===== src/rtl/morse_encoder.sv =====
// Morse keyer: sends one character (A..Z, 0..9) as timed key_out marks paced by tick.
// Optional word-space (code 63) support is enabled by defining MORSE_ENC_WORDGAP_EN.
module morse_encoder #(
  parameter int LGAP_UNITS = 3
) (
  input  logic       CLK,
  input  logic       reset,
  input  logic       tick,
  input  logic       start,
  input  logic [5:0] char_code,
  output logic       key_out,
  output logic       busy,
  output logic       done,
  output logic       err,
  output logic [2:0] state_dbg
);

  typedef enum logic [2:0] {
    IDLE  = 3'd0,
    MARK  = 3'd1,
    SPACE = 3'd2,
`ifdef MORSE_ENC_WORDGAP_EN
    WGAP  = 3'd4,
`endif
    LGAP  = 3'd3
  } state_t;

  typedef struct packed {
    logic       valid;
    logic [2:0] len;
    logic [4:0] pat;
  } lut_t;

  localparam logic [2:0] LGAP_LAST = 3'(LGAP_UNITS - 1);
  localparam logic [2:0] WGAP_LAST = 3'd6;

  // Pattern is returned left-aligned: bit 4 is the first symbol, 1 = dash.
  function automatic lut_t lookup(input logic [5:0] code);
    lut_t       r;
    logic [4:0] raw;
    r.valid = 1'b1;
    r.len   = 3'd0;
    raw     = 5'b00000;
    case (code)
      6'd0:  {r.len, raw} = {3'd2, 5'b00001};
      6'd1:  {r.len, raw} = {3'd4, 5'b01000};
      6'd2:  {r.len, raw} = {3'd4, 5'b01010};
      6'd3:  {r.len, raw} = {3'd3, 5'b00100};
      6'd4:  {r.len, raw} = {3'd1, 5'b00000};
      6'd5:  {r.len, raw} = {3'd4, 5'b00010};
      6'd6:  {r.len, raw} = {3'd3, 5'b00110};
      6'd7:  {r.len, raw} = {3'd4, 5'b00000};
      6'd8:  {r.len, raw} = {3'd2, 5'b00000};
      6'd9:  {r.len, raw} = {3'd4, 5'b00111};
      6'd10: {r.len, raw} = {3'd3, 5'b00101};
      6'd11: {r.len, raw} = {3'd4, 5'b00100};
      6'd12: {r.len, raw} = {3'd2, 5'b00011};
      6'd13: {r.len, raw} = {3'd2, 5'b00010};
      6'd14: {r.len, raw} = {3'd3, 5'b00111};
      6'd15: {r.len, raw} = {3'd4, 5'b00110};
      6'd16: {r.len, raw} = {3'd4, 5'b01101};
      6'd17: {r.len, raw} = {3'd3, 5'b00010};
      6'd18: {r.len, raw} = {3'd3, 5'b00000};
      6'd19: {r.len, raw} = {3'd1, 5'b00001};
      6'd20: {r.len, raw} = {3'd3, 5'b00001};
      6'd21: {r.len, raw} = {3'd4, 5'b00001};
      6'd22: {r.len, raw} = {3'd3, 5'b00011};
      6'd23: {r.len, raw} = {3'd4, 5'b01001};
      6'd24: {r.len, raw} = {3'd4, 5'b01011};
      6'd25: {r.len, raw} = {3'd4, 5'b01100};
      6'd26: {r.len, raw} = {3'd5, 5'b11111};
      6'd27: {r.len, raw} = {3'd5, 5'b01111};
      6'd28: {r.len, raw} = {3'd5, 5'b00111};
      6'd29: {r.len, raw} = {3'd5, 5'b00011};
      6'd30: {r.len, raw} = {3'd5, 5'b00001};
      6'd31: {r.len, raw} = {3'd5, 5'b00000};
      6'd32: {r.len, raw} = {3'd5, 5'b10000};
      6'd33: {r.len, raw} = {3'd5, 5'b11000};
      6'd34: {r.len, raw} = {3'd5, 5'b11100};
      6'd35: {r.len, raw} = {3'd5, 5'b11110};
      default: r.valid = 1'b0;
    endcase
    r.pat = raw << (3'd5 - r.len);
    return r;
  endfunction

  state_t     state_q, state_d;
  logic [2:0] cnt_q, cnt_d;
  logic [4:0] pat_q, pat_d;
  logic [2:0] rem_q, rem_d;
  logic       key_q, key_d;
  logic       busy_q, busy_d;
  logic       done_q, done_d;
  logic       err_q, err_d;
  lut_t       lk;
  logic [2:0] mark_last;

  always_comb begin
    lk        = lookup(char_code);
    mark_last = pat_q[4] ? 3'd2 : 3'd0;
    state_d   = state_q;
    cnt_d     = cnt_q;
    pat_d     = pat_q;
    rem_d     = rem_q;
    key_d     = key_q;
    busy_d    = busy_q;
    done_d    = 1'b0;
    err_d     = 1'b0;
    case (state_q)
      IDLE: begin
        key_d  = 1'b0;
        busy_d = 1'b0;
        // A tick on the accepting edge is deliberately not counted.
        if (start) begin
          if (lk.valid) begin
            state_d = MARK;
            pat_d   = lk.pat;
            rem_d   = lk.len;
            cnt_d   = 3'd0;
            key_d   = 1'b1;
            busy_d  = 1'b1;
`ifdef MORSE_ENC_WORDGAP_EN
          end else if (char_code == 6'd63) begin
            state_d = WGAP;
            cnt_d   = 3'd0;
            busy_d  = 1'b1;
`endif
          end else begin
            err_d = 1'b1;
          end
        end
      end
      MARK: begin
        if (tick) begin
          if (cnt_q == mark_last) begin
            cnt_d   = 3'd0;
            key_d   = 1'b0;
            state_d = (rem_q > 3'd1) ? SPACE : LGAP;
          end else begin
            cnt_d = cnt_q + 3'd1;
          end
        end
      end
      SPACE: begin
        if (tick) begin
          state_d = MARK;
          key_d   = 1'b1;
          pat_d   = pat_q << 1;
          rem_d   = rem_q - 3'd1;
        end
      end
      LGAP: begin
        if (tick) begin
          if (cnt_q == LGAP_LAST) begin
            state_d = IDLE;
            busy_d  = 1'b0;
            done_d  = 1'b1;
            cnt_d   = 3'd0;
            pat_d   = 5'd0;
            rem_d   = 3'd0;
          end else begin
            cnt_d = cnt_q + 3'd1;
          end
        end
      end
`ifdef MORSE_ENC_WORDGAP_EN
      WGAP: begin
        if (tick) begin
          if (cnt_q == WGAP_LAST) begin
            state_d = IDLE;
            busy_d  = 1'b0;
            done_d  = 1'b1;
            cnt_d   = 3'd0;
          end else begin
            cnt_d = cnt_q + 3'd1;
          end
        end
      end
`endif
      default: begin
        state_d = IDLE;
        key_d   = 1'b0;
        busy_d  = 1'b0;
      end
    endcase
  end

  always_ff @(posedge CLK) begin
    if (reset) begin
      state_q <= IDLE;
      cnt_q   <= 3'd0;
      pat_q   <= 5'd0;
      rem_q   <= 3'd0;
      key_q   <= 1'b0;
      busy_q  <= 1'b0;
      done_q  <= 1'b0;
      err_q   <= 1'b0;
    end else begin
      state_q <= state_d;
      cnt_q   <= cnt_d;
      pat_q   <= pat_d;
      rem_q   <= rem_d;
      key_q   <= key_d;
      busy_q  <= busy_d;
      done_q  <= done_d;
      err_q   <= err_d;
    end
  end

  assign key_out   = key_q;
  assign busy      = busy_q;
  assign done      = done_q;
  assign err       = err_q;
  assign state_dbg = state_q;

`ifndef MORSE_ENC_WORDGAP_EN
  logic unused_wgap;
  assign unused_wgap = ^WGAP_LAST;
`endif

endmodule


===== config.mk =====
export PLATFORM = ihp-sg13g2
export DESIGN_NAME = morse_encoder
export DESIGN_NICKNAME = d
export VERILOG_FILES = /design/src/rtl/morse_encoder.sv
export SDC_FILE = /design/constraint.sdc
export NUM_CORES = 1
export LEC_CHECK = 0
export BUFFER_PORTS_ARGS = -buffer_cell sg13g2_buf_2
export CAP_MARGIN = 20
export CORE_MARGIN = 35
export CORE_UTILIZATION = 35
export CTS_CLUSTER_SIZE = 7
export DETAILED_ROUTE_END_ITERATION = 16
export PLACE_DENSITY = 0.53
export SYNTH_ARGS = -nofsm -noshare
export SYNTH_HDL_FRONTEND = slang
export SYNTH_SLANG_ARGS = --single-unit
export TNS_END_PERCENT = 10

===== constraint.sdc =====
create_clock -name CLK -period 1.04 [get_ports CLK]
set_input_delay 0.052 -clock CLK [delete_from_list [all_inputs] [get_ports CLK]]
set_output_delay 0.052 -clock CLK [all_outputs]
set_load 0.03 [all_outputs]

===== ihp-sg13g2_excerpts/config.mk =====
# From ihp-sg13g2/config.mk (excerpt)
# A value set with ?= is a default, which the design's own settings replace.
export DONT_USE_CELLS += \
sg13g2_lgcp_1 \
sg13g2_sighold \
sg13g2_slgcp_1 \
sg13g2_dfrbp_2
export CORE_MARGIN ?= 17.5
export PLACE_DENSITY ?= 0.65
export MIN_ROUTING_LAYER    ?= Metal2
export MAX_ROUTING_LAYER    ?= Metal5

===== ihp-sg13g2_excerpts/tech.lef =====
# From ihp-sg13g2/lef/sg13g2_tech.lef (excerpt)
LAYER Metal2
  TYPE ROUTING ;
  DIRECTION VERTICAL ;
  PITCH 0.48 ;
  WIDTH 0.20 ;
END Metal2
LAYER Metal3
  TYPE ROUTING ;
  DIRECTION HORIZONTAL ;
  PITCH 0.42 ;
  WIDTH 0.20 ;
END Metal3
LAYER Metal4
  TYPE ROUTING ;
  DIRECTION VERTICAL ;
  PITCH 0.48 ;
  WIDTH 0.20 ;
END Metal4
LAYER Metal5
  TYPE ROUTING ;
  DIRECTION HORIZONTAL ;
  PITCH 0.42 ;
  WIDTH 0.20 ;
END Metal5
# From ihp-sg13g2/lef/sg13g2_stdcell.lef (excerpt)
SITE CoreSite
  CLASS CORE ;
  SIZE 0.48 BY 3.78 ;
END CoreSite

===== ihp-sg13g2_excerpts/setRC.tcl =====
# From ihp-sg13g2/setRC.tcl (excerpt)
# Resistance in kohm and capacitance in pF, per um of wire. Final timing uses extracted values instead.
set_layer_rc -layer Metal2 -resistance 2.53519E-03 -capacitance 1.69121E-04
set_layer_rc -layer Metal3 -resistance 1.54329E-03 -capacitance 1.82832E-04
set_layer_rc -layer Metal4 -resistance 6.31424E-04 -capacitance 1.66454E-04
set_layer_rc -layer Metal5 -resistance 6.84051E-04 -capacitance 8.57431E-05
set_wire_rc -signal -resistance 2.07259E-03 -capacitance 1.73072E-04
set_wire_rc -clock -resistance 2.48603E-03 -capacitance 1.44812E-04

===== ihp-sg13g2_excerpts/cells.lib =====
/* An excerpt, not the whole library; the values are those that the flow read. It holds, for a
   selection of cell families, the type with the most instances after synthesis (run 1). It also
   covers part of the worst setup path after layout (run 1). Delay tables are given for some arcs of
   that path. Everything else is left out. */
/* ihp-sg13g2/lib/sg13g2_stdcell_typ_1p20V_25C.lib */
library (sg13g2_stdcell_typ_1p20V_25C) {
  delay_model : table_lookup;
  capacitive_load_unit (1,pf);
  leakage_power_unit : "1pW";
  time_unit : "1ns";
  voltage_unit : "1V";
  input_threshold_pct_fall : 50;
  input_threshold_pct_rise : 50;
  nom_temperature : 25;
  nom_voltage : 1.2;
  output_threshold_pct_fall : 50;
  output_threshold_pct_rise : 50;
  slew_lower_threshold_pct_fall : 20;
  slew_lower_threshold_pct_rise : 20;
  slew_upper_threshold_pct_fall : 80;
  slew_upper_threshold_pct_rise : 80;
  operating_conditions (sg13g2_stdcell_typ_1p20V_25C) {
    process : 1;
    temperature : 25;
    voltage : 1.2;
  }
  lu_table_template (TIMING_DELAY_7x7ds1) {
    variable_1 : input_net_transition;
    variable_2 : total_output_net_capacitance;
  }
  cell (sg13g2_a21oi_1) {
    area : 9.072;
    cell_leakage_power : 114.477;
    pin (Y) {
      direction : "output";
      function : "!((A1*A2)+B1)";
    }
    pin (A1) {
      direction : "input";
      capacitance : 0.00301392;
      rise_capacitance : 0.00298592;
      fall_capacitance : 0.00304192;
    }
    pin (A2) {
      direction : "input";
      capacitance : 0.00304949;
      rise_capacitance : 0.00309582;
      fall_capacitance : 0.00300316;
    }
    pin (B1) {
      direction : "input";
      capacitance : 0.00287829;
      rise_capacitance : 0.0029488;
      fall_capacitance : 0.00280779;
    }
  }
  cell (sg13g2_dfrbpq_1) {
    area : 48.9888;
    cell_leakage_power : 510.516;
    pin (Q) {
      direction : "output";
      function : "IQ";
    }
    pin (CLK) {
      direction : "input";
      capacitance : 0.00276968;
      rise_capacitance : 0.00296935;
      fall_capacitance : 0.00253673;
    }
    pin (D) {
      direction : "input";
      capacitance : 0.00141962;
      rise_capacitance : 0.00140953;
      fall_capacitance : 0.00142972;
    }
    pin (RESET_B) {
      direction : "input";
      capacitance : 0.00508666;
      rise_capacitance : 0.00509659;
      fall_capacitance : 0.00507838;
    }
    ff (IQ,IQN) {
      clear : "RESET_B'";
      clocked_on : "CLK";
      next_state : "D";
    }
  }
  cell (sg13g2_dfrbpq_2) {
    area : 50.8032;
    pin (Q) {
      direction : "output";
      function : "IQ";
      timing () {
        related_pin : "CLK";
        timing_sense : non_unate;
        timing_type : rising_edge;
        cell_rise (TIMING_DELAY_7x7ds1) {
          index_1 ("0.0186, 0.0966, 0.174, 0.3294, 0.6408, 1.263, 2.5074");
          index_2 ("0.001, 0.0468, 0.078, 0.1296, 0.216, 0.36, 0.6");
          values ( \
            "0.167479, 0.239245, 0.282804, 0.354412, 0.474129, 0.673521, 1.006", \
            "0.205028, 0.276785, 0.320311, 0.392013, 0.511729, 0.711206, 1.04357", \
            "0.230715, 0.302456, 0.345941, 0.417511, 0.537241, 0.736556, 1.0695", \
            "0.269105, 0.340814, 0.384362, 0.455974, 0.575667, 0.774967, 1.10725", \
            "0.3243, 0.396061, 0.439583, 0.511148, 0.630938, 0.830225, 1.16242", \
            "0.400433, 0.47233, 0.515871, 0.587529, 0.707205, 0.906748, 1.23883", \
            "0.502744, 0.575123, 0.618683, 0.690349, 0.810033, 1.00941, 1.34157" \
          );
        }
      }
    }
    pin (CLK) {
      direction : "input";
      capacitance : 0.00277906;
      rise_capacitance : 0.00297907;
      fall_capacitance : 0.00254571;
    }
    pin (D) {
      direction : "input";
      capacitance : 0.00142328;
      rise_capacitance : 0.00141333;
      fall_capacitance : 0.00143324;
    }
    pin (RESET_B) {
      direction : "input";
      capacitance : 0.00513072;
      rise_capacitance : 0.00514108;
      fall_capacitance : 0.00512209;
    }
    ff (IQ,IQN) {
      clear : "RESET_B'";
      clocked_on : "CLK";
      next_state : "D";
    }
  }
  cell (sg13g2_nor2_1) {
    area : 7.2576;
    cell_leakage_power : 82.9235;
    pin (Y) {
      direction : "output";
      function : "!(A+B)";
      timing () {
        related_pin : "B";
        timing_sense : negative_unate;
        timing_type : combinational;
        cell_fall (TIMING_DELAY_7x7ds1) {
          index_1 ("0.0186, 0.0966, 0.174, 0.3294, 0.6408, 1.263, 2.5074");
          index_2 ("0.001, 0.0234, 0.039, 0.0648, 0.108, 0.18, 0.3");
          values ( \
            "0.0219387, 0.0737406, 0.108211, 0.165142, 0.260506, 0.419373, 0.68405", \
            "0.0431965, 0.119781, 0.157191, 0.215366, 0.310773, 0.469518, 0.734276", \
            "0.0545436, 0.154157, 0.198188, 0.261703, 0.359724, 0.518755, 0.783124", \
            "0.0688692, 0.205559, 0.262306, 0.339533, 0.449556, 0.615191, 0.880689", \
            "0.0873237, 0.280785, 0.358076, 0.459941, 0.597672, 0.790102, 1.0737", \
            "0.10902, 0.384406, 0.495475, 0.63532, 0.822689, 1.06863, 1.40788", \
            "0.131103, 0.515321, 0.67762, 0.882984, 1.14255, 1.48329, 1.92656" \
          );
        }
      }
    }
    pin (A) {
      direction : "input";
      capacitance : 0.00304068;
      rise_capacitance : 0.00301218;
      fall_capacitance : 0.00306918;
    }
    pin (B) {
      direction : "input";
      capacitance : 0.00291906;
      rise_capacitance : 0.00299277;
      fall_capacitance : 0.00284534;
    }
  }
  cell (sg13g2_o21ai_1) {
    area : 9.072;
    cell_leakage_power : 126.64;
    pin (Y) {
      direction : "output";
      function : "!((A1+A2)*B1)";
    }
    pin (A1) {
      direction : "input";
      capacitance : 0.00337155;
      rise_capacitance : 0.00346418;
      fall_capacitance : 0.00327892;
    }
    pin (A2) {
      direction : "input";
      capacitance : 0.0033406;
      rise_capacitance : 0.00352754;
      fall_capacitance : 0.00315366;
    }
    pin (B1) {
      direction : "input";
      capacitance : 0.00320963;
      rise_capacitance : 0.00329962;
      fall_capacitance : 0.00311964;
    }
  }
}

The excerpt's cells in the synthesized netlist (run 1)

Instances and area:

| cell type        | count | area of all instances (µm²) |
|---|---|---|
| a21oi_1          | 28    | 254.0 |
| o21ai_1          | 26    | 235.9 |
| nor2_1           | 24    | 174.2 |
| dfrbpq_1         | 17    | 832.8 |
| other types (31) | 139   | 1407.7 |
| all cells        | 234   | 2904.6 |

Worst setup path after layout (run 1), arc by arc

Loads are pin plus wire capacitance. Wire resistance can move a delay away from a plain table lookup.

Kind: reg-to-reg
Clock arrival at the launching flip-flop: 0.1855 ns

Arc by arc:

| cell type | timing arc | transitions  | wire delay to the input (ns) | slew at the input (ns) | load capacitance (pF) | cell delay (ns) | arrival at the output (ns) |
|---|---|---|---|---|---|---|---|
| dfrbpq_2  | CLK -> Q   | rise -> rise | 0.0000                       | 0.0403                 | 0.0402                | 0.2389          | 0.4244 |
| nand3_1   | C -> Y     | rise -> fall | 0.0008                       | 0.0916                 | 0.0046                | 0.1036          | 0.5288 |
| a21o_1    | A1 -> X    | fall -> fall | 0.0000                       | 0.0723                 | 0.0069                | 0.1295          | 0.6583 |
| a21o_2    | B1 -> X    | fall -> fall | 0.0000                       | 0.0378                 | 0.0298                | 0.1726          | 0.8310 |
| a221oi_1  | A2 -> Y    | fall -> rise | 0.0003                       | 0.0707                 | 0.0057                | 0.1806          | 1.0119 |
| nor2_1    | B -> Y     | rise -> fall | 0.0001                       | 0.1424                 | 0.0026                | 0.0564          | 1.0683 |

Arrival time: 1.0683 ns
Required time: 1.1073 ns
Slack: 0.0390 ns

==> flow_summary.toml, run 1 <==
[finish]
diodes = 0
layout.cells.non_filler = 328
drive_gt1_frac = 0.143
fin_util = 0.466
final_nets = 337
syn_to_final_growth_pct = 26.5
design_area_um2 = 3670

[detailed_routing]
wl_metal4_um = 219
drt_iter0_drc = 96
detail_route.wl_per_cell_um = 20.6
via_per_inst = 5.78
first_pass_iters = 4
ant_nets = 0
wl_metal2_um = 3340
routed_wl_um = 6750
route.metal3.wl_um = 3190
vias = 1895
drc = 0

[synth]
synthCells = 234
ys_seq_elements = 17
synth_warnings = 1
yosysSeqAreaShare = 0.287
syn-cell-area_um2 = 2900
yosysTopAreaCell = "dfrbpq_1"
synth_flop_cell = "dfrbpq_1"
yosys.area.top_type_share = 0.287
synth_cell_type_count = 35
syn_avg_cell_area_um2 = 12.4
synth.top_cells.by_area = "dfrbpq_1 (29%), a21oi_1 (8.7%), o21ai_1 (8.1%), nor2_1 (6.0%), a221oi_1 (5.0%)"

[worst_setup_path]
critPathMaxStageDelay_ps = 240
worstPathMaxFanout = 8
worstSetupPathType = "flip-flop to flip-flop"
r2r_slack_ps = 40
cp-start-kind = "flip-flop"
cp_top_family = "compound AO/OA/AOI/OAI gates"
cp_slowest_cell = "dfrbpq_2"
endpoint_kind = "flip-flop"
cp_cell_sequence = "nand3_1 -> a21o_1 -> a21o_2 -> a221oi_1 -> nor2_1"
crit_buf_inv = 0
required_ps = 1110
arrival_ps = 1070

[floorplanning]
die-area_um2 = 26000
die_h_um = 161
fp.dieW_um = 161
tap_cells = 0
pin_count = 17
start_util = 0.368
core_um2 = 7890
fp-row-count = 23

[clock_tree]
cts_tree = "done"
path_clk_slew_ps = 40
cts-root-buf = "buf_4"
cts-htree-levels = 2
cts_hold_buffers = 0
insertion_delay_ps = 190
cts_buffer_depth = 2
numClockSinks = 17
numCtsBuffers = 5

[placed_design]
dp_slack_ps = -42.5
dp.cells = 318
hpwl_um = 5560
postPlaceCellArea_um2 = 3560
globalplace.congestion = 0.462
io_buffers = 15

[sta]
drv_slew = 0
fin_crit_sh = 0.963
relSlewSlack = 0.912
hold_viol_final = 0
tightest_slew_ps = 221
fin_skew_ps = 3.47
holdWs_ps = 35.9
period_minus_slack_ps = 1000
tns_ps = 0
rsz0062_at_grt = "true"
max_freq_ghz = 0.999
setup_slack_ps = 39.0
drv_fanout = 0
setup_viol = 0

[pwr]
p_per_area_nw_per_um2 = 475
power_leakage_nw = 274
p_total_mw = 1.74
peakVddDrop_v = 0.00446

[global_routing]
grt_use_metal4 = 0
gr-total-overflow = 0
grt_pass1_wl_um = 11000
grtUsagemetal3 = 0.0609
grt_pass1_vias = 1974
busiest_layer = "Metal2"
grt_start_max_net_pins = 9
track_usage = 0.0353
antenna_found_initial = 0
use_metal2 = 0.0825

[job]
maxCapViolCount = 0

[min_path]
hold_path_class = "input pin to flip-flop"

[run_status]
status = "complete, no violations"
[power by group]
group | internal (mW) | total [mW] | switching (mW)
clock network | 0.185 | 0.345 | 0.160
logic | 0.192 | 0.437 | 0.245
registers | 0.940 | 0.961 | 0.0215
total | 1.32 | 1.74 | 0.426
[layout make-up]
| cell class | instances | area [µm²] |
|---|---|---|
| timing repair buffer | 91 | 777 |
| clock buffer | 5 | 72.6 |
| clock inverter | 3 | 16.3 |
| multi-input combinational | 183 | 1780 |
| sequential | 17 | 835 |
| fill | 514 | 4210 |
| tie | 18 | 131 |
| inverter | 11 | 61.7 |
[cell usage after synthesis (3+ instances only)]
cell type  instances
o21ai_1           26
buf_4              4
nand3b_1           4
buf_1              9
a22oi_1            7
or2_1              3
nor3_1            13
nor2_1            24
nor2b_1           10
nand2_1           13
inv_1             10
buf_2              6
a21oi_1           28
a21o_1             5
nand3_1            6
or3_1              3
nand2b_1          14
dfrbpq_1          17
a221oi_1          10
[worst reg2reg max path: cells and delay by family (launching register included)]
kind             cells  stage delay (ps)
AO/OA/AOI/OAI        3              480
flip-flops           1              240
AND/OR/NAND/NOR      2              160
[kinds of logic (layout without fill, tap and decap cells)]
kind of cell / after synthesis / in the layout / share of synthesized area
simple gates: 103 / 103 / 0.323
compound gates: 77 / 77 / 0.272
buf+inv: 32 / 110 / 0.0987
flops: 17 / 17 / 0.287
xor+xnor: 3 / 3 / 0.0150
other cells: 2 / 18 / 0.00500
[placed cells by master (no fill, tap or decap), types with 4 or more instances in the layout]
cell	netlist	final
dfrbpq_1	17	16
tiehi	1	17
nor2_1	24	23
a221oi_1	10	10
inv_1	10	13
nand2_1	13	13
buf_4	4	5
nand3b_1	4	4
nor2b_1	10	10
nand2b_1	14	14
a22oi_1	7	7
o21ai_1	26	26
buf_1	9	59
buf_8	2	4
a21o_1	5	4
nor3_1	13	13
a21oi_1	28	27
nand3_1	6	6
buf_2	6	28
[sequential cells by signal, summed over array words and instances, names as in the netlist]
signal and flops:
state_dbg 2, pat_q 5, err 1, rem_q 3
cnt_q 3, key_out 1, done 1, busy 1
[metal layers]
layer / part of all wire / vias up
Metal1: - / 1005
Metal2: 0.49 / 846
Metal3: 0.47 / 44
Metal4: 0.032 / 0
Metal5: 0 / -
[worst paths after layout]
kind	start	to	depth (start not counted)
setup / recovery	state_dbg[1]$_SDFFE_PP0P_	rem_q[1]$_SDFFE_PP0P_	5
setup reg to reg	state_dbg[1]$_SDFFE_PP0P_	rem_q[1]$_SDFFE_PP0P_	5
hold / removal	reset	pat_q[1]$_SDFFE_PP0P_	2
hold reg to reg	pat_q[0]$_SDFFE_PP0P_	pat_q[0]$_SDFFE_PP0P_	2
[timing repair]
| item | CTS | global route |
|---|---|---|
| pin swaps | 0 | 4 |
| resized for setup | 1 | 3 |
| setup buffers | 0 | 2 |
| setup endpoints to repair | 1 | 6 |
No activity file was read; power rests on OpenSTA's default activity.
==> run 2, diff against run 1 <==
- PLACE_DENSITY: 0.53 -> 0.52
- clock period: 1.04 -> 1.23 ns (I/O delays scaled with it)
==> flow_summary.toml, run 2 (synthesis gave the netlist of run 1 again) <==
[floorplanning]
tap_cells = 0
die_h_um = 161
die-area_um2 = 26000
pin_count = 17
start_util = 0.368
core_um2 = 7890
fp-row-count = 23
fp.dieW_um = 161

[detailed_routing]
via_per_inst = 5.93
vias = 1720
drc = 0
routed_wl_um = 6440
first_pass_iters = 4
detail_route.wl_per_cell_um = 22.2
route.metal3.wl_um = 3270
wl_metal2_um = 3070
wl_metal4_um = 104
drt_iter0_drc = 72
top_layer = "Metal4"
ant_nets = 0

[clock_tree]
cts-htree-levels = 2
cts_setup_buffers = 0
ctsResizeCount = 0
cts_hold_buffers = 0
cts_buffer_depth = 2
insertion_delay_ps = 180
cts-root-buf = "buf_4"
numClockSinks = 17
path_clk_slew_ps = 40
numCtsBuffers = 5
cts_tree = "done"

[placed_design]
postPlaceCellArea_um2 = 3230
globalplace.congestion = 0.462
hpwl_um = 5410
io_buffers = 15

[finish]
design_area_um2 = 3320
drive_gt1_frac = 0.114
largest_reg_flops = 5
reg_top3 = "pat_q: 5 flops, cnt_q: 3 flops, rem_q: 3 flops"
diodes = 0
final_cell_mix = "buf_1 (32), a21oi_1 (28), o21ai_1 (26)"
final_nets = 299
top_register = "pat_q"
fin_util = 0.421
final_common_cell = "buf_1"
syn_to_final_growth_pct = 14.4

[sta]
max_freq_ghz = 0.878
drv_fanout = 0
hold_viol_final = 0
drv_slew = 0
setup_viol = 0
tns_ps = 0
rsz0062_at_grt = "false"
fin_crit_sh = 0.926
relSlewSlack = 0.920
tightest_slew_ps = 201
fin_skew_ps = 2.24
period_minus_slack_ps = 1140

[worst_setup_path]
worst_r2r_startpoint = "cnt_q[2]$_SDFFE_PP0P_"
worstPathMaxFanout = 7
cp_top_family = "compound AO/OA/AOI/OAI gates"
critPathMaxStageDelay_ps = 220
arrival_ps = 1210
startpoint = "cnt_q[2]$_SDFFE_PP0P_"
worstSetupPathType = "flip-flop to flip-flop"
r2r_slack_ps = 90
required_ps = 1300
rr_endpoint = "rem_q[1]$_SDFFE_PP0P_"
crit_buf_inv = 0
endpoint_kind = "flip-flop"
reg2reg_depth = 6
cp_slowest_cell = "dfrbpq_1"
cp_cell_sequence = "nor2_2 -> nand3_1 -> a21o_1 -> a21o_2 -> a221oi_1 -> nor2_1"
cp-start-kind = "flip-flop"

[min_path]
min-delay-start = "start"
hold_end = "err$_SDFF_PP0_"
hold_path_class = "input pin to flip-flop"
hold_depth = 3

[run_status]
status = "complete, no violations"

[pwr]
p_total_mw = 1.43
power_leakage_nw = 290
peakVddDrop_v = 0.00626
p_per_area_nw_per_um2 = 430

[global_routing]
grt_start_max_net_pins = 9
antenna_found_initial = 0
track_usage = 0.0339
grt_pass1_vias = 1851
gr-total-overflow = 0
grt_pass1_wl_um = 10400

[job]
maxCapViolCount = 0
run 2: cell types whose count changed in the layout (fill, tap and decap cells not counted):
cell,change
buf_1,-27
dfrbpq_1,+1
dfrbpq_2,-1
nor2_2,-1
buf_2,-8
a21oi_2,-1
a21oi_1,+1
buf_8,-3
nor2_1,+1
run 2: area by class of cell:
class	instances	area (µm²)
Fill cell	534	4560
Multi-Input combinational cell	183	1770
Sequential cell	17	833
Timing Repair Buffer	53	437
Tie cell	18	131
Clock buffer	5	72.6
Inverter	11	61.7
Clock inverter	3	16.3
run 2: tightest hold or removal path: stages:
cell and delay [ps]:
buf_2 70, nand3_1 40, nor3_1 30
run 2: how the worst max path moves through the flow:
stage	end	slack [ps]	cells after the start
final	rem_q[1]$_SDFFE_PP0P_	90	6
after global routing	rem_q[1]$_SDFFE_PP0P_	10	6
after CTS	rem_q[1]$_SDFFE_PP0P_	70	6
after detailed placement	pat_q[1]$_SDFFE_PP0P_	30	8
after global placement	rem_q[1]$_SDFFE_PP0P_	50	6
after floorplan	rem_q[1]$_SDFFE_PP0P_	80	7
run 2: through the flow:
stage	setup slack, ps	instances	hold slack (ps)
after floorplan	80.4	250	154
after global placement	47.2	282	238
after detailed placement	25.0	282	244
after CTS	72.2	290	43.9
after global routing	13.0	290	56.6
final	90.5	290	52.9
run 2: power breakdown:
part	internal, mW	switching [mW]
clock network	0.156	0.129
registers	0.794	0.0171
logic	0.132	0.199
run 2: routing by layer:
layer   vias up  global-route usage
Metal1      926                   -
Metal2      771              0.0733
Metal3       23              0.0629
Metal4        0                   0
Metal5        -                   0
==> run 3, diff against run 2 <==
- ABC_AREA: not set -> 1
==> flow_summary.toml, run 3 <==
[finish]
multiInputGateArea_um2 = 2120
fin_util = 0.497
final_nets = 433
ff_latch_area_um2 = 835
syn_to_final_growth_pct = 35.8
n_fill_cell = 571
diodes = 0
top_register = "pat_q"
final_common_cell = "buf_1"
drive_gt1_frac = 0.203
largest_reg_flops = 5
reg_top3 = "pat_q: 5 flops, cnt_q: 3 flops, rem_q: 3 flops"
final_cell_mix = "buf_1 (83), nand2_1 (77), nor2_1 (41)"

[pwr]
peakVddDrop_v = 0.00807
power_leakage_nw = 281
p_per_area_nw_per_um2 = 538

[floorplanning]
start_util = 0.366
fp.dieW_um = 165
pin_count = 17
die_h_um = 165
tap_cells = 0
fp-row-count = 24
die-area_um2 = 27100
core_um2 = 8530

[clock_tree]
insertion_delay_ps = 180
cts_tree = "done"
cts_hold_buffers = 0
numCtsBuffers = 5
cts-root-buf = "buf_4"
cts-htree-levels = 2
numClockSinks = 17
cts_buffer_depth = 2
path_clk_slew_ps = 40

[min_path]
hold_path_class = "input pin to flip-flop"
min-delay-start = "reset"

[global_routing]
grt_pass1_wl_um = 11700
track_usage = 0.0368
gr-total-overflow = 0
antenna_found_initial = 0
grt_pass1_vias = 2085
grt_start_max_net_pins = 9

[synth]
synth_flop_cell = "dfrbpq_1"
synth_compound_area_frac = 0.0940
synthCells = 296
synth_comb_area_leader = "simple AND/OR/NAND/NOR gates"
ys_seq_elements = 17
yosys.area.top_type_share = 0.266
synth_warnings = 1
yosysMostFrequentCell = "nand2_1"
yosysSeqAreaShare = 0.266
ys_top_cells_by_count = "nand2_1 (87), nor2_1 (45), inv_1 (22)"
synth-simple-area-share = 0.554
yosysTopAreaCell = "dfrbpq_1"
synth.area.mux_share = 0
synth_cell_type_count = 26
syn_avg_cell_area_um2 = 10.6
synth.top_cells.by_area = "dfrbpq_1 (27%), nand2_1 (20%), nor2_1 (10%), nand2_2 (5.9%), nand3_1 (5.5%)"
syn-cell-area_um2 = 3130
synthXorXnorAreaFrac = 0.0139

[detailed_routing]
drt_iter0_drc = 96
vias = 2056
via_per_inst = 4.85
ant_nets = 0
detail_route.wl_per_cell_um = 17.1
routed_wl_um = 7260
first_pass_iters = 4
drc = 0

[worst_setup_path]
cp-start-kind = "input pin"
worst_r2r_startpoint = "cnt_q[1]$_SDFFE_PP0P_"
startpoint = "char_code[0]"
required_ps = 1300
r2r_slack_ps = 120
arrival_ps = 1220
worstSetupPathType = "input pin to flip-flop"
endpoint_kind = "flip-flop"
rr_endpoint = "pat_q[1]$_SDFFE_PP0P_"
worstSetupEndpoint = "cnt_q[1]$_SDFFE_PP0P_"
worstPathMaxFanout = 6
reg2reg_depth = 11

[job]
maxCapViolCount = 0

[sta]
period_minus_slack_ps = 1150
fin_skew_ps = 3.17
drv_fanout = 0
fin_crit_sh = 0.935
hold_viol_final = 0
rsz0062_at_grt = "true"
holdWs_ps = 38.4
setup_viol = 0
drv_slew = 0
max_freq_ghz = 0.870
relSlewSlack = 0.893
tightest_slew_ps = 269

[placed_design]
io_buffers = 15
hpwl_um = 6120
globalplace.congestion = 0.499

[run_status]
status = "complete, no violations"
run 3: cell count changes in the layout (fill, tap and decap cells not counted), sizes merged, moves of 10 or more:
cell	delta
nand3	+13
nor2	+32
o21ai	-13
buf	+53
inv	+20
a21oi	-12
nand2b	-11
nand2	+91
a221oi	-10
run 3: worst min-delay path by stage:
stage,to,cells after the start
finish,busy$_SDFFE_PP0P_,2
global route,busy$_SDFFE_PP0P_,2
CTS,busy$_SDFFE_PP0P_,2
detailed placement,busy$_SDFFE_PP0P_,2
global placement,busy$_SDFFE_PP0P_,2
floorplan,busy$_SDFFE_PP0P_,1
run 3: final cells by class:
class / instances / area share
clock buffer: 5 / 0.0171
clock inverter: 3 / 0.00385
inverter: 31 / 0.0466
multi-input combinational: 244 / 0.501
sequential: 17 / 0.197
tie: 18 / 0.0308
timing repair buffer: 106 / 0.204
run 3: stage by stage:
stage	cells	power, mW	worst slack (ps)	setup TNS [ps]	area (µm²)
3_5_place_dp	408	1.98	-144	-1270	4000
5_1_grt	424	2.45	-25.5	-136	4240
4_1_cts	416	2.27	42.2	0	4090
3_3_place_gp	408	1.98	-181	-1510	4000
6_report	424	2.28	80.3	0	4240
2_1_floorplan	312	1.62	15.2	0	3240
run 3: metal layers:
metal   vias to the layer above  part of all wire  wire [µm]  GRT usage
Metal1                     1178                 -          -          -
Metal2                      862              0.50       3670     0.0812
Metal3                       16              0.48       3500     0.0673
Metal4                        0             0.013         92          0
Metal5                        -                 0          0          0
run 3: power breakdown:
part | internal, mW | total (mW) | switching, mW
registers | 0.950 | 1.01 | 0.0598
logic | 0.424 | 0.986 | 0.562
clock network | 0.156 | 0.286 | 0.129
run 3: worst max-delay path: stages:
cell and delay, ps:
buf_4 70, buf_2 70, nand2_2 50, inv_2 50, nand2_2 40, nand2_2 60, nand2_2 40, nand2_2 70
nor3_2 120, nand3_1 120, buf_2 110, nand2_2 40, o21ai_1 130, o21ai_1 140, nor2b_1 50
run 3: logic make-up after synthesis:
logic type | Yosys count
buffers and inverters | 33
XOR/XNOR | 3
flip-flops | 17
other | 2
AND/OR/NAND/NOR | 210
AO/OA/AOI/OAI | 31
run 3: what timing repair did:
| item | 4_1_cts | 5_1_grt |
|---|---|---|
| setup buffers | 0 | 8 |
| endpoints found under the setup margin | 4 | 10 |
| gates resized for setup | 1 | 22 |
| pin swaps | 0 | 14 |
